==> src/rtl/traffic_light_pkg.sv <==
// Shared definitions for the traffic light FSM and its phase timer:
// phase codes, the per-phase duration limit and the countdown width.
package traffic_light_pkg;

  typedef enum logic [1:0] {
    PHASE_GREEN   = 2'b00,
    PHASE_YELLOW  = 2'b01,
    PHASE_RED     = 2'b10,
    PHASE_ILLEGAL = 2'b11
  } phase_e;

  localparam int MAX_SEC = 99;
  localparam int REM_W   = 7;

  // Packs a 0..99 value into {tens, ones} BCD digits.
  function automatic logic [7:0] to_bcd(input int unsigned value);
    logic [3:0] tens;
    logic [3:0] ones;
    tens = 4'(value / 10);
    ones = 4'(value % 10);
    return {tens, ones};
  endfunction

endpackage

==> src/rtl/tick_gen.sv <==
// One-second prescaler: tick is high for one cycle every TICK_DIV clocks,
// and clear restarts the period so the next tick is a full TICK_DIV away.
module tick_gen #(
  parameter int TICK_DIV = 50_000_000
) (
  input  logic clk,
  input  logic rst,
  input  logic clear,
  output logic tick
);

  localparam int CW = $clog2(TICK_DIV);
  localparam logic [CW-1:0] LAST = CW'(TICK_DIV - 1);

  logic [CW-1:0] count;

  generate
    if (TICK_DIV < 2) begin : g_bad_div
      $error("tick_gen: TICK_DIV must be at least 2");
    end
  endgenerate

  always_ff @(posedge clk or posedge rst) begin
    if (rst) begin
      count <= '0;
    end else if (clear) begin
      count <= '0;
    end else if (count == LAST) begin
      count <= '0;
    end else begin
      count <= count + 1'b1;
    end
  end

  assign tick = (count == LAST);

endmodule

==> src/rtl/traffic_phase_timer.sv <==
// Phase countdown for the traffic light: loads the duration of the phase
// being entered, counts it down once per second in binary and BCD, and flags expiry.
module traffic_phase_timer
  import traffic_light_pkg::*;
#(
  parameter int TICK_DIV   = 50_000_000,
  parameter int GREEN_SEC  = 30,
  parameter int YELLOW_SEC = 3,
  parameter int RED_SEC    = 25
) (
  input  logic             clk,
  input  logic             rst,
  input  logic [1:0]       current_state,
  input  logic             timer_load,
  output logic             timer_zero,
  output logic [REM_W-1:0] remaining,
  output logic [3:0]       remaining_tens,
  output logic [3:0]       remaining_ones
);

  localparam logic [7:0] GREEN_BCD  = to_bcd(GREEN_SEC);
  localparam logic [7:0] YELLOW_BCD = to_bcd(YELLOW_SEC);
  localparam logic [7:0] RED_BCD    = to_bcd(RED_SEC);

  generate
    if (GREEN_SEC < 1 || GREEN_SEC > MAX_SEC) begin : g_bad_green
      $error("traffic_phase_timer: GREEN_SEC out of range 1..99");
    end
    if (YELLOW_SEC < 1 || YELLOW_SEC > MAX_SEC) begin : g_bad_yellow
      $error("traffic_phase_timer: YELLOW_SEC out of range 1..99");
    end
    if (RED_SEC < 1 || RED_SEC > MAX_SEC) begin : g_bad_red
      $error("traffic_phase_timer: RED_SEC out of range 1..99");
    end
  endgenerate

  logic             tick;
  logic             armed;
  logic [REM_W-1:0] load_bin;
  logic [3:0]       load_tens;
  logic [3:0]       load_ones;

  // A load restarts the prescaler so the first second of a phase is complete.
  tick_gen #(
    .TICK_DIV (TICK_DIV)
  ) u_tick_gen (
    .clk   (clk),
    .rst   (rst),
    .clear (timer_load),
    .tick  (tick)
  );

  // The illegal code falls back to green so a glitched FSM still gets a sane phase.
  always_comb begin
    load_bin  = REM_W'(GREEN_SEC);
    load_tens = GREEN_BCD[7:4];
    load_ones = GREEN_BCD[3:0];
    case (phase_e'(current_state))
      PHASE_YELLOW: begin
        load_bin  = REM_W'(YELLOW_SEC);
        load_tens = YELLOW_BCD[7:4];
        load_ones = YELLOW_BCD[3:0];
      end
      PHASE_RED: begin
        load_bin  = REM_W'(RED_SEC);
        load_tens = RED_BCD[7:4];
        load_ones = RED_BCD[3:0];
      end
      default: ;
    endcase
  end

  // Load beats tick; at zero the counters hold until the next load.
  always_ff @(posedge clk or posedge rst) begin
    if (rst) begin
      remaining      <= '0;
      remaining_tens <= '0;
      remaining_ones <= '0;
      armed          <= 1'b0;
    end else if (timer_load) begin
      remaining      <= load_bin;
      remaining_tens <= load_tens;
      remaining_ones <= load_ones;
      armed          <= 1'b1;
    end else if (tick && (remaining != '0)) begin
      remaining <= remaining - REM_W'(1);
      if (remaining_ones == 4'd0) begin
        remaining_ones <= 4'd9;
        remaining_tens <= remaining_tens - 4'd1;
      end else begin
        remaining_ones <= remaining_ones - 4'd1;
      end
    end
  end

  assign timer_zero = armed && (remaining == '0);

endmodule

==> config.mk <==
export PLATFORM = ihp-sg13g2
export DESIGN_NAME = traffic_phase_timer
export DESIGN_NICKNAME = d
export VERILOG_FILES = /design/src/rtl/traffic_light_pkg.sv /design/src/rtl/tick_gen.sv /design/src/rtl/traffic_phase_timer.sv
export SDC_FILE = /design/constraint.sdc
export NUM_CORES = 1
export LEC_CHECK = 0
export ABC_AREA = 1
export BUFFER_PORTS_ARGS = -buffer_cell sg13g2_buf_4
export CAP_MARGIN = 10
export CELL_PAD_IN_SITES_DETAIL_PLACEMENT = 1
export CELL_PAD_IN_SITES_GLOBAL_PLACEMENT = 1
export CORE_MARGIN = 20
export CORE_UTILIZATION = 30
export CTS_CLUSTER_DIAMETER = 30
export DETAILED_ROUTE_END_ITERATION = 12
export MAX_ROUTING_LAYER = Metal4
export PLACE_DENSITY = 0.55
export SLEW_MARGIN = 10
export SYNTH_ARGS = -nofsm -noshare
export SYNTH_HDL_FRONTEND = slang
export SYNTH_SLANG_ARGS = --single-unit
==> constraint.sdc <==
create_clock -name clk -period 1.6 [get_ports clk]
set_input_delay 0.32 -clock clk [delete_from_list [all_inputs] [get_ports clk]]
set_output_delay 0.32 -clock clk [all_outputs]
set_load 0.02 [all_outputs]
---- Word level (Yosys, flattened, before mapping) ----
Index checks and enable logic that the tools add are counted.
storage, ports and cells
  register bits after elaboration ......... 42
  output and inout port bits .............. 16
cells by class
  add/sub/neg operators ................... 4
  mux-type cells .......................... 13
  reductions and logical operators ........ 8
  equal/unequal tests ..................... 3
operators with widths
  kind                   count
  $mux 26                2
  $add 26x1->26 const B  1
  $eq 26x26->1 const B   1
  $mux 4                 6
  $mux 7                 2
  $pmux 5 s2             1
  $sub 4x1->4 const B    2
  $logic_not 7->1        1
  $reduce_bool 7->1      1
  $sub 7x1->7 const B    1
  $pmux 3 s2             1
  $logic_not 4->1        1
  $pmux 2 s2             1
  $reduce_bool 2->1      2
  $eq 2x1->1 const B     1
  $eq 2x2->1 const B     1
  $logic_and 1x1->1      2
  $reduce_and 2->1       1

---- Logic depth before layout (Yosys ltp) ----
Gate-level depths: netlist of the first run.
  depth in word-level cells ............... 4
  gate-level depth with buffers ........... 13

---- Cells and area by module ----
Synthesis of the first run repeated with hierarchy kept, for this count alone.
second synthesis, totals
  cell total of the unflattened synthesis .. 257
  area, all modules ....................... 3861.0 um^2
modules (own cells, without submodules)
  module               instances  area each (um^2)  cells each
  tick_gen             1          2215.4            140
  traffic_phase_timer  1          1645.6            117

---- Worst setup path after synthesis of the first run ----
No wires, ideal clock.
  kind .................................... reg-to-reg
  start ................................... reg u_tick_gen.count[0]
  end ..................................... reg u_tick_gen.count[25]
  data required time ...................... 1481 ps
  clock period less this slack ............ 1666 ps
  cell stages (with the launch flop) ...... 12
  buffers on the path ..................... 0
  data arrival time ....................... 1547 ps
  path slack .............................. -66 ps
  path through ............................ dfrbpq_1 > nand2_2 > nor3_2 > nand4_1 > nor3_2 > nand4_1 > nor3_2 > nand4_1 > nor3_2 > nand2_2 > nand2_2 > nor2b_2
between the ends
  cells in the longest elaborated chain, start to end .. 3
RTL lines
  what                                                  RTL line                        source
  start: declaration                                    tick_gen.sv:15                  logic [CW-1:0] count;
  start signal: assignment                              tick_gen.sv:31                  count <= count + 1'b1;
  $add 26x1->26 / $eq 26x26->1 (equally long branches)  tick_gen.sv:31, tick_gen.sv:28
  $mux 26 (*)                                           tick_gen.sv:28                  end else if (count == LAST) begin
  $mux 26 (*)                                           tick_gen.sv:26                  end else if (clear) begin
Mark *: on every way between the ends. The rest lies on a longest branch, timed or not.
A chain may end at the register's enable or synchronous reset.

---- Final worst setup path of the first run ----
  start ................................... reg u_tick_gen.count[1]
  end ..................................... reg u_tick_gen.count[23]
The elaborated chain is that of the path after synthesis.

==> impl_metrics.tcl, run 1 <==
set metrics [dict create \
    status "finished, violations left" \
    violations "setup timing" \
    ir_drop_v 0.003381 \
    critPathLaunchType "flop" \
    setup-violations-final 1 \
    wl_per_cell_um 22.30 \
    wl_metal4_um 52 \
    grt_use_total 0.06252 \
    internal_power_w 0.001818 \
    drc_errors 0 \
    drive_above_1_share 0.2571 \
    dp_cells 281 \
    power_w 0.002257 \
    yosys.area_share.xor_xnor 0.01568 \
    antenna_found_initial 0 \
    top_usage_layer "Metal2" \
    core_area_um2 11740 \
    dr.pass1.iters 4 \
    period_needed_ns 1.606 \
    htreeDepth 3 \
    cts_tree "done" \
    power.share.clock 0.212 \
    maxCapViolations 0 \
    vias_per_cell 5.543 \
    p_switching_w 0.0004386 \
    gp_congestion 0.6002 \
    power.share.switching 0.1944 \
    num_vias 1746 \
    grt_pass1_wl_mm 11.40 \
    setup_ws_ns -0.005685 \
    clockBufferDepth 2 \
    hpwl_mm 5.083 \
    synth_cells 240 \
    synth_area_um2 3703 \
    grt-ovfl-total 0 \
    critPathKind "flop to flop" \
    worstHoldPathType "input pin to flop" \
    grtUsagemetal4 0 \
    grt_pass1_vias 1951 \
    wl_metal2_mm 3.675 \
    multi_input_area_um2 1513 \
    area.sequential_um2 2068 \
    end_kind "flop" \
    yosys_warnings 1 \
    combPwrFrac 0.114 \
    synth_compound_area_frac 0.07152 \
    whs_ns 0.2439 \
    cts_hold_buf 0 \
    worst_ep_arrival_time_ns 1.71 \
    synth_comb_area_leader "simple AND/OR/NAND/NOR gates" \
    fp-row-count 28 \
    syn_avg_cell_area_um2 15.43 \
    grt_start_max_net_pins 9 \
    die_h_um 151.1 \
    clock-sinks 42 \
    crit_required_ns 1.71 \
    metal3_usage 0.08194 \
    finClkSkew_ns 0.004214 \
    start_util 0.3156 \
    wirelength_mm 7.024 \
    tightest_slew_ns 0.2357 \
    nFillCells 859 \
    ys_seq_area_frac 0.5556 \
    max_freq_ghz 0.6228 \
    slew_headroom 0.9060 \
    synth_nets 245 \
    fin_util 0.3925 \
    io_pins 21 \
    grt_setup_unrepaired "yes" \
    p_leak_nw 433.8 \
    power_density_nw_per_um2 489.9 \
    drv_fanout 0 \
    clkTransAtPathRegs_ns 0.05 \
    drtAntennaViolNets 0 \
    fin_nets 316 \
    synth_cell_types 22 \
    seqPwrFrac 0.674 \
    synthMuxAreaShare 0.004900 \
    fin_cells 315 \
    critPathMaxFanout 4 \
    diodes 0 \
    synthSimpleGateAreaFrac 0.2871 \
    cts_root_buf "buf_4" \
    hold_viol 0 \
    finalMaxSlewViolations 0 \
    dieArea_um2 22830 \
    use_metal2 0.09982 \
    area_growth_pct 24.40 \
    detailedRoute.firstIterationViolations 58 \
    fin_crit_sh 1.004 \
    fp.dieW_um 151.1 \
    cts_made_buffers 9 \
    taps 0 \
    portBuffers 20 \
    dr_wl_metal3_mm 3.296 \
    final_cell_mix "36 x inv_1, 36 x dfrbpq_1, 36 x buf_1" \
    clk_latency_ns 0.23 \
    ys_ff_latch 42 \
]
worst paths after layout:
path	start	cells after the start	to	slack, ns
worst min register to register	armed$_DFFE_PP0P_	2	armed$_DFFE_PP0P_	0.31
worst max-delay path	u_tick_gen.count[1]$_DFF_PP0_	13	u_tick_gen.count[23]$_DFF_PP0_	-0.006
worst max register to register	u_tick_gen.count[1]$_DFF_PP0_	13	u_tick_gen.count[23]$_DFF_PP0_	-0.006
min in group asynchronous	rst	2	armed$_DFFE_PP0P_	0.31
worst min-delay path	timer_load	2	remaining_tens[2]$_DFFE_PP0P_	0.24
max in group asynchronous	rst	4	remaining_tens[2]$_DFFE_PP0P_	0.83
final cells by class:
type                            instances  share of cell area
Sequential cell                        42              0.4490
Multi-Input combinational cell        155              0.3285
Timing Repair Buffer                   64              0.1367
Inverter                               39             0.05041
Clock buffer                            9             0.02836
Clock inverter                          6            0.007089
synth_stat cells:
master	count	area [um2]
buf_1	4	29.03
nor3_2	4	65.32
mux2_1	1	18.14
nor3_1	24	217.7
dfrbpq_1	42	2058
nand3b_1	3	38.10
nor2b_1	7	63.50
nor4_1	3	32.66
o21ai_1	20	181.4
nand2b_1	1	9.072
nor2b_2	1	12.70
nand2_1	20	145.2
a22oi_1	1	10.85
xnor2_1	4	58.06
a21oi_1	8	72.58
nand4_1	3	32.66
nor2_1	40	290.3
and2_1	1	9.072
and3_1	4	50.80
inv_1	39	212.3
nand3_1	7	63.50
nand2_2	3	32.66
sequential cells by signal, indices dropped and copies added, names as in the netlist:
signal            flops
remaining_tens        4
armed                 1
remaining_ones        4
remaining             7
u_tick_gen.count     26
layer usage:
metal | share of wire | vias to the layer above
Metal5 | 0 | -
Metal4 | 0.0074 | 0
Metal3 | 0.47 | 4
Metal2 | 0.52 | 789
Metal1 | - | 953
power groups by stage:
| stage | Combinational, W | Clock, W | Sequential [W] |
|---|---|---|---|
| 2_1_floorplan | 0.000104 | 0 | 0.00156 |
| 6_report | 0.000256 | 0.000479 | 0.00152 |
| 4_1_cts | 0.000249 | 0.000498 | 0.00152 |
| 5_1_grt | 0.000288 | 0.000547 | 0.00153 |
| 3_3_place_gp | 0.000246 | 0 | 0.00154 |
| 3_5_place_dp | 0.000247 | 0 | 0.00154 |
critical path: stages (launching register included):
cell	delay [ns]
dfrbpq_2	0.19
nand2_2	0.07
nor3_2	0.09
nand4_1	0.12
buf_2	0.12
nor3_2	0.08
nand4_1	0.15
nor3_2	0.11
nand4_1	0.17
buf_2	0.14
buf_1	0.08
nor2_2	0.06
nor2_2	0.04
nor3_2	0.06
metrics by stage:
step / cell area (um2) / worst slack (ns) / setup TNS [ns]
2_1_floorplan: 3705 / -0.05939 / -0.08033
3_3_place_gp: 4159 / -0.05633 / -0.09076
3_5_place_dp: 4159 / -0.04431 / -0.1202
4_1_cts: 4353 / 0.0008764 / 0
5_1_grt: 4607 / -0.1851 / -1.188
6_report: 4607 / -0.005685 / -0.005685
what timing repair did:
item	in CTS	in global routing
endpoints found under the setup margin	10	21
gates resized for setup	3	37
pin swaps	0	11
setup buffers	1	18
gates cloned	0	0
logic make-up (layout without fill, tap and decap cells):
group | Yosys count | in the layout
AO/OA/AOI/OAI | 29 | 29
buffers and inverters | 43 | 118
multiplexers | 1 | 1
XOR/XNOR | 4 | 4
AND/OR/NAND/NOR | 121 | 121
flip-flops | 42 | 42
(Power assumes the default switching activity.)
==> run 2, diff against run 1 <==
--- a/config.mk
+++ b/config.mk
@@ -14,9 +14,11 @@
 export CORE_UTILIZATION = 30
 export CTS_CLUSTER_DIAMETER = 30
 export DETAILED_ROUTE_END_ITERATION = 12
+export GPL_ROUTABILITY_DRIVEN = 0
 export MAX_ROUTING_LAYER = Metal4
 export PLACE_DENSITY = 0.55
 export SLEW_MARGIN = 10
 export SYNTH_ARGS = -nofsm -noshare
 export SYNTH_HDL_FRONTEND = slang
+export SYNTH_HIERARCHICAL = 1
 export SYNTH_SLANG_ARGS = --single-unit
==> run 2 against run 1 <==
The run now ends clean. Clock power hardly changed. Synthesized cell count is 7.1% higher. Clock-buffer cell count stayed put. Critical path depth is 1 lower. Non-clock buffer count is 7 lower. Utilization is 2.0 points lower. Highest routed layer unchanged. Design area is 0.39% higher.
==> impl_metrics.tcl, run 2 <==
set metrics [dict create \
    nFillCells 908 \
    hold_viol 0 \
    synth_top_cell_by_area "dfrbpq_1" \
    internal_power_w 0.001883 \
    drc_errors 0 \
    synth_cells 257 \
    top_regs "u_tick_gen/count (26), remaining (7)" \
    tightest_slew_ns 0.2975 \
    synth_nets 262 \
    drv_fanout 0 \
    crit_required_ns 1.72 \
    p_switching_w 0.0004928 \
    fin_nets 326 \
    synth_compound_area_frac 0.07706 \
    mostFrequentLayoutCell "inv_1" \
    grt_setup_unrepaired "yes" \
    portBuffers 20 \
    synth_common_cells "42 x dfrbpq_1, 42 x inv_1, 36 x nand2_1" \
    synth_area_um2 3861 \
    critPathMaxFanout 4 \
    multi_input_area_um2 1584 \
    area_growth_pct 19.78 \
    synth_area_leaders "dfrbpq_1 53%, nand2_1 6.8%, nor2_1 6.0%, inv_1 5.9%, nor3_1 4.7%" \
    cts_tree "done" \
    dieArea_um2 23550 \
    yosys.area_share.xor_xnor 0.03008 \
    cts_made_buffers 9 \
    clockBufferDepth 2 \
    die_h_um 153.4 \
    synthSimpleGateAreaFrac 0.2909 \
    rr_startpoint "u_tick_gen/count[1]$_DFF_PP0_" \
    grt_pass1_wl_mm 11.91 \
    grt-ovfl-total 0 \
    core_area_um2 12420 \
    area.sequential_um2 2063 \
    status "finished, final reports clean" \
    synthMuxAreaShare 0 \
    fp.dieW_um 153.4 \
    cts_root_buf "buf_4" \
    end_kind "flop" \
    p_leak_nw 475.8 \
    antenna_found_initial 0 \
    period_needed_ns 1.596 \
    finClkSkew_ns 0.007931 \
    hpwl_mm 5.329 \
    largest_reg_flops 26 \
    ys_seq_area_frac 0.5329 \
    maxCapViolations 0 \
    synth_ff_type "dfrbpq_1" \
    detailedRoute.firstIterationViolations 44 \
    worstHoldPathType "flop to flop" \
    clock-sinks 42 \
    setup-violations-final 0 \
    worst_ep_arrival_time_ns 1.72 \
    fin_crit_sh 0.9977 \
    grt_pass1_vias 1980 \
    combPwrFrac 0.141 \
    start_util 0.3109 \
    io_pins 21 \
    synth_top_area_frac 0.5329 \
    power.share.clock 0.202 \
    taps 0 \
    htreeDepth 3 \
    grt_use_total 0.06204 \
    final_cell_mix "47 x inv_1, 39 x dfrbpq_1, 34 x nand2_1" \
    power.share.switching 0.2074 \
    synth_cell_types 26 \
    diodes 0 \
    syn_avg_cell_area_um2 15.02 \
    power_w 0.002376 \
    regMostFlops "u_tick_gen/count" \
    synth_comb_area_leader "simple AND/OR/NAND/NOR gates" \
    ys_ff_latch 42 \
    dr.pass1.iters 4 \
    clk_latency_ns 0.24 \
    fp-row-count 29 \
    seqPwrFrac 0.657 \
    max_freq_ghz 0.6265 \
    num_vias 1807 \
    yosys_warnings 4 \
    cts_hold_buf 0 \
    power_density_nw_per_um2 513.7 \
    r2r_cells 12 \
    drtAntennaViolNets 0 \
    vias_per_cell 5.560 \
    ir_drop_v 0.003712 \
    wirelength_mm 7.301 \
    reg2reg_slack_ns 0.004 \
    startpoint "u_tick_gen/count[1]$_DFF_PP0_" \
    wl_per_cell_um 22.46 \
    slew_headroom 0.8814 \
    whs_ns 0.3020 \
    drive_above_1_share 0.1908 \
    critPathKind "flop to flop" \
    critPathLaunchType "flop" \
    r2r-end "u_tick_gen/count[25]$_DFF_PP0_" \
    cp-endpoint "u_tick_gen/count[25]$_DFF_PP0_" \
    finalMaxSlewViolations 0 \
    grt_start_max_net_pins 9 \
    clkTransAtPathRegs_ns 0.05 \
]
[run 2: worst min path at each step]
stage	endpoint	slack, ns	start	cells past startpoint
2_1_floorplan	u_tick_gen/count[0]$_DFF_PP0_	0.25	u_tick_gen/count[0]$_DFF_PP0_	1
3_3_place_gp	u_tick_gen/count[0]$_DFF_PP0_	0.26	u_tick_gen/count[0]$_DFF_PP0_	1
3_5_place_dp	u_tick_gen/count[0]$_DFF_PP0_	0.27	u_tick_gen/count[0]$_DFF_PP0_	1
4_1_cts	u_tick_gen/count[0]$_DFF_PP0_	0.28	u_tick_gen/count[0]$_DFF_PP0_	1
5_1_grt	remaining[5]$_DFFE_PP0P_	0.31	timer_load	3
6_report	u_tick_gen/count[23]$_DFF_PP0_	0.30	u_tick_gen/count[23]$_DFF_PP0_	2
[run 2: final cells by class]
| class | instances | area share |
|---|---|---|
| flip-flops and latches | 42 | 0.4461 |
| multi-input cells | 169 | 0.3425 |
| repair buffers | 57 | 0.1255 |
| inverters | 42 | 0.05061 |
| clock buffers | 9 | 0.02825 |
| clock inverters | 6 | 0.007062 |
[run 2: timing repair]
item,CTS,global route
pin swaps,3,8
setup buffers,4,16
hold endpoints to repair,0,0
endpoints found under the setup margin,12,27
gates resized for setup,5,13
[run 2: power groups by stage]
stage,combinational [W],sequential (W),clock [W]
2_1_floorplan,0.000156,0.00161,0
3_3_place_gp,0.000332,0.00158,0
3_5_place_dp,0.000334,0.00158,0
4_1_cts,0.000339,0.00156,0.000502
5_1_grt,0.000372,0.00157,0.000547
6_report,0.000336,0.00156,0.000480
[run 2: routing by layer]
layer	global-route usage	wire length [um]
Metal2	0.1097	4088
Metal3	0.07297	3150
Metal4	0	62
Metal5	-	0
[run 2: metrics by stage]
stage               setup TNS, ns  setup slack [ns]    util  std cells  area, um2
CTS                      -0.03592          -0.03194  0.3605        312       4476
finish                          0          0.003759  0.3724        325       4625
global route               -1.159           -0.1677  0.3724        325       4625
detailed placement       -0.01040         -0.005327  0.3432        293       4262
floorplan                 -0.3169          -0.07349       -        257       3863
global placement                0           0.06833  0.3432        293       4262
[run 2: critical path, cell delays in order, from the launching register on]
cell and delay, ns:
dfrbpq_2 0.19, nand2_2 0.07, nor3_2 0.10, nand4_1 0.18
nor3_2 0.11, nand4_1 0.16, nor3_2 0.11, nand3_1 0.09
buf_2 0.12, nor3_2 0.14, nand2_2 0.09, nand2b_2 0.04
nor2b_2 0.09
[run 2: cell families (layout without fill, tap and decap cells)]
family,count (synthesis),count (layout)
flops,42,42
simple gates,129,129
compound gates,32,32
xor+xnor,8,8
buf+inv,46,114
==> run 3, diff against run 2 <==
--- a/config.mk
+++ b/config.mk
@@ -6,7 +6,6 @@
 export NUM_CORES = 1
 export LEC_CHECK = 0
 export ABC_AREA = 1
-export BUFFER_PORTS_ARGS = -buffer_cell sg13g2_buf_4
 export CAP_MARGIN = 10
 export CELL_PAD_IN_SITES_DETAIL_PLACEMENT = 1
 export CELL_PAD_IN_SITES_GLOBAL_PLACEMENT = 1
@@ -14,9 +13,10 @@
 export CORE_UTILIZATION = 30
 export CTS_CLUSTER_DIAMETER = 30
 export DETAILED_ROUTE_END_ITERATION = 12
+export DONT_BUFFER_PORTS = 1
 export GPL_ROUTABILITY_DRIVEN = 0
 export MAX_ROUTING_LAYER = Metal4
-export PLACE_DENSITY = 0.55
+export PLACE_DENSITY = 0.53
 export SLEW_MARGIN = 10
 export SYNTH_ARGS = -nofsm -noshare
 export SYNTH_HDL_FRONTEND = slang
==> run 3 against run 2 <==
Worst setup slack improved by 0.020 ns. Power down 3.8%. Cell count is 10% lower. Sequential share of layout area rose by 4.6 points. Clock power hardly changed. Fmax grew 1.3%. Clock skew fell by 0.0024 ns. Combinational power shrank 40%. First-iteration DRC count is 30% higher. Global-route usage down 0.35 points. Register-to-register slack better by 0.02 ns.
==> impl_metrics.tcl, run 3 (synthesized netlist as in run 2, its figures left out) <==
set metrics [dict create \
    status "finished, final reports clean" \
    die_h_um 153.4 \
    fin_cells 292 \
    ir_drop_v 0.006094 \
    detailedRoute.firstIterationViolations 57 \
    drtAntennaViolNets 0 \
    critPathMaxFanout 4 \
    whs_ns 0.1349 \
    cts_tree "done" \
    antenna_found_initial 0 \
    drv_fanout 0 \
    grt_pass1_vias 1871 \
    io_pins 21 \
    grt-ovfl-total 0 \
    p_switching_w 0.0004730 \
    fin_tns_setup_ns 0 \
    setup-violations-final 0 \
    hpwl_mm 4.953 \
    grt_setup_unrepaired "yes" \
    worst_ep_arrival_time_ns 1.69 \
    max_freq_ghz 0.6346 \
    crit_required_ns 1.72 \
    num_vias 1691 \
    dieArea_um2 23550 \
    largest_reg_flops 26 \
    critPathKind "flop to flop" \
    fin_util 0.3375 \
    slew_headroom 0.8547 \
    fin_crit_sh 0.9849 \
    worstHoldPathType "input pin to flop" \
    power.share.clock 0.211 \
    final_cell_mix "47 x inv_1, 39 x dfrbpq_1, 35 x nand2_1" \
    core_area_um2 12420 \
    finClkSkew_ns 0.005531 \
    seqPwrFrac 0.701 \
    metal3_usage 0.06987 \
    vias_per_cell 5.791 \
    use_metal2 0.1023 \
    portBuffers 0 \
    p_leak_nw 498.3 \
    grtUsagemetal4 0 \
    area_growth_pct 8.553 \
    maxCapViolations 0 \
    top_regs "u_tick_gen/count (26), remaining (7)" \
    wirelength_mm 6.881 \
    finalMaxSlewViolations 0 \
    power_density_nw_per_um2 545.2 \
    fp.dieW_um 153.4 \
    grt_start_max_net_pins 26 \
    drive_above_1_share 0.1301 \
    htreeDepth 3 \
    combPwrFrac 0.088 \
    fp-row-count 29 \
    dr.pass1.iters 4 \
    clock-sinks 42 \
    cts_made_buffers 9 \
    end_kind "flop" \
    period_needed_ns 1.576 \
    start_util 0.3109 \
    dp_cells 271 \
    clkTransAtPathRegs_ns 0.05 \
    power.share.switching 0.2070 \
    drc_errors 0 \
    power_w 0.002285 \
    wl_per_cell_um 23.57 \
    taps 0 \
    diodes 0 \
    regMostFlops "u_tick_gen/count" \
    clockBufferDepth 2 \
    tightest_slew_ns 0.3644 \
    hold_viol 0 \
    grt_use_total 0.05858 \
    top_usage_layer "Metal2" \
    fin_nets 293 \
    internal_power_w 0.001811 \
    clk_latency_ns 0.24 \
    mostFrequentLayoutCell "inv_1" \
    cts_root_buf "buf_4" \
    grt_pass1_wl_mm 11.14 \
    critPathLaunchType "flop" \
]
-- run 3: changes by cell type in the layout (fill, tap and decap cells not counted), sizes merged --
cell	previous run	this run
buf	66	33
-- run 3: per-layer routing --
layer   routed length, um  part of all wire
Metal2               3760              0.55
Metal3               3117              0.45
Metal4                  3           0.00044
Metal5                  0                 0
-- run 3: final cells by class --
cell class | count | area, um2
multi-input cells | 169 | 1551
repair buffers | 24 | 183.3
flip-flops and latches | 42 | 2063
inverters | 42 | 230.4
fillers | 915 | 8226
clock inverters | 6 | 32.66
clock buffers | 9 | 130.6
-- run 3: worst paths after layout --
path                                                    start                             end  slack [ns]  depth (start not counted)
worst max register to register  u_tick_gen/count[0]$_DFF_PP0_  u_tick_gen/count[25]$_DFF_PP0_        0.02                         12
worst max-delay path            u_tick_gen/count[0]$_DFF_PP0_  u_tick_gen/count[25]$_DFF_PP0_        0.02                         12
worst min register to register  u_tick_gen/count[0]$_DFF_PP0_   u_tick_gen/count[0]$_DFF_PP0_        0.26                          1
worst min-delay path                               timer_load   u_tick_gen/count[0]$_DFF_PP0_        0.13                          1
max in group asynchronous                                 rst  u_tick_gen/count[19]$_DFF_PP0_        0.91                          2
min in group asynchronous                                 rst   remaining_tens[0]$_DFFE_PP0P_        0.31                          1
-- run 3: worst max-delay path: stages, from the launching register on --
cell	delay, ns
dfrbpq_2	0.20
nand2_2	0.05
nor3_2	0.09
nand4_1	0.18
nor3_2	0.12
nand4_1	0.15
nor3_2	0.11
nand3_1	0.09
buf_2	0.11
nor3_2	0.15
nand2_2	0.08
nand2b_2	0.04
nor2b_2	0.09
-- run 3: power groups by stage --
stage                     registers (W)  clock network (W)  logic (W)
final                           0.00160           0.000482   0.000202
after floorplan                 0.00161                  0   0.000156
after detailed placement        0.00162                  0   0.000198
after global placement          0.00162                  0   0.000198
after global routing            0.00161           0.000539   0.000234
after CTS                       0.00160           0.000499   0.000201
-- run 3: timing repair --
action                                  4_1_cts  5_1_grt
setup buffers                                 1        5
gates cloned                                  0        0
hold buffers                                  0        0
resized for setup                             1        8
pin swaps                                     3        5
endpoints found under the setup margin        5       23
-- run 3: metrics by stage --
| stage | instance area, um2 | setup slack, ns |
|---|---|---|
| floorplan | 3863 | -0.07349 |
| global placement | 3961 | 0.07378 |
| detailed placement | 3961 | 0.002245 |
| CTS | 4133 | -0.01273 |
| global route | 4191 | -0.1512 |
| finish | 4191 | 0.02412 |
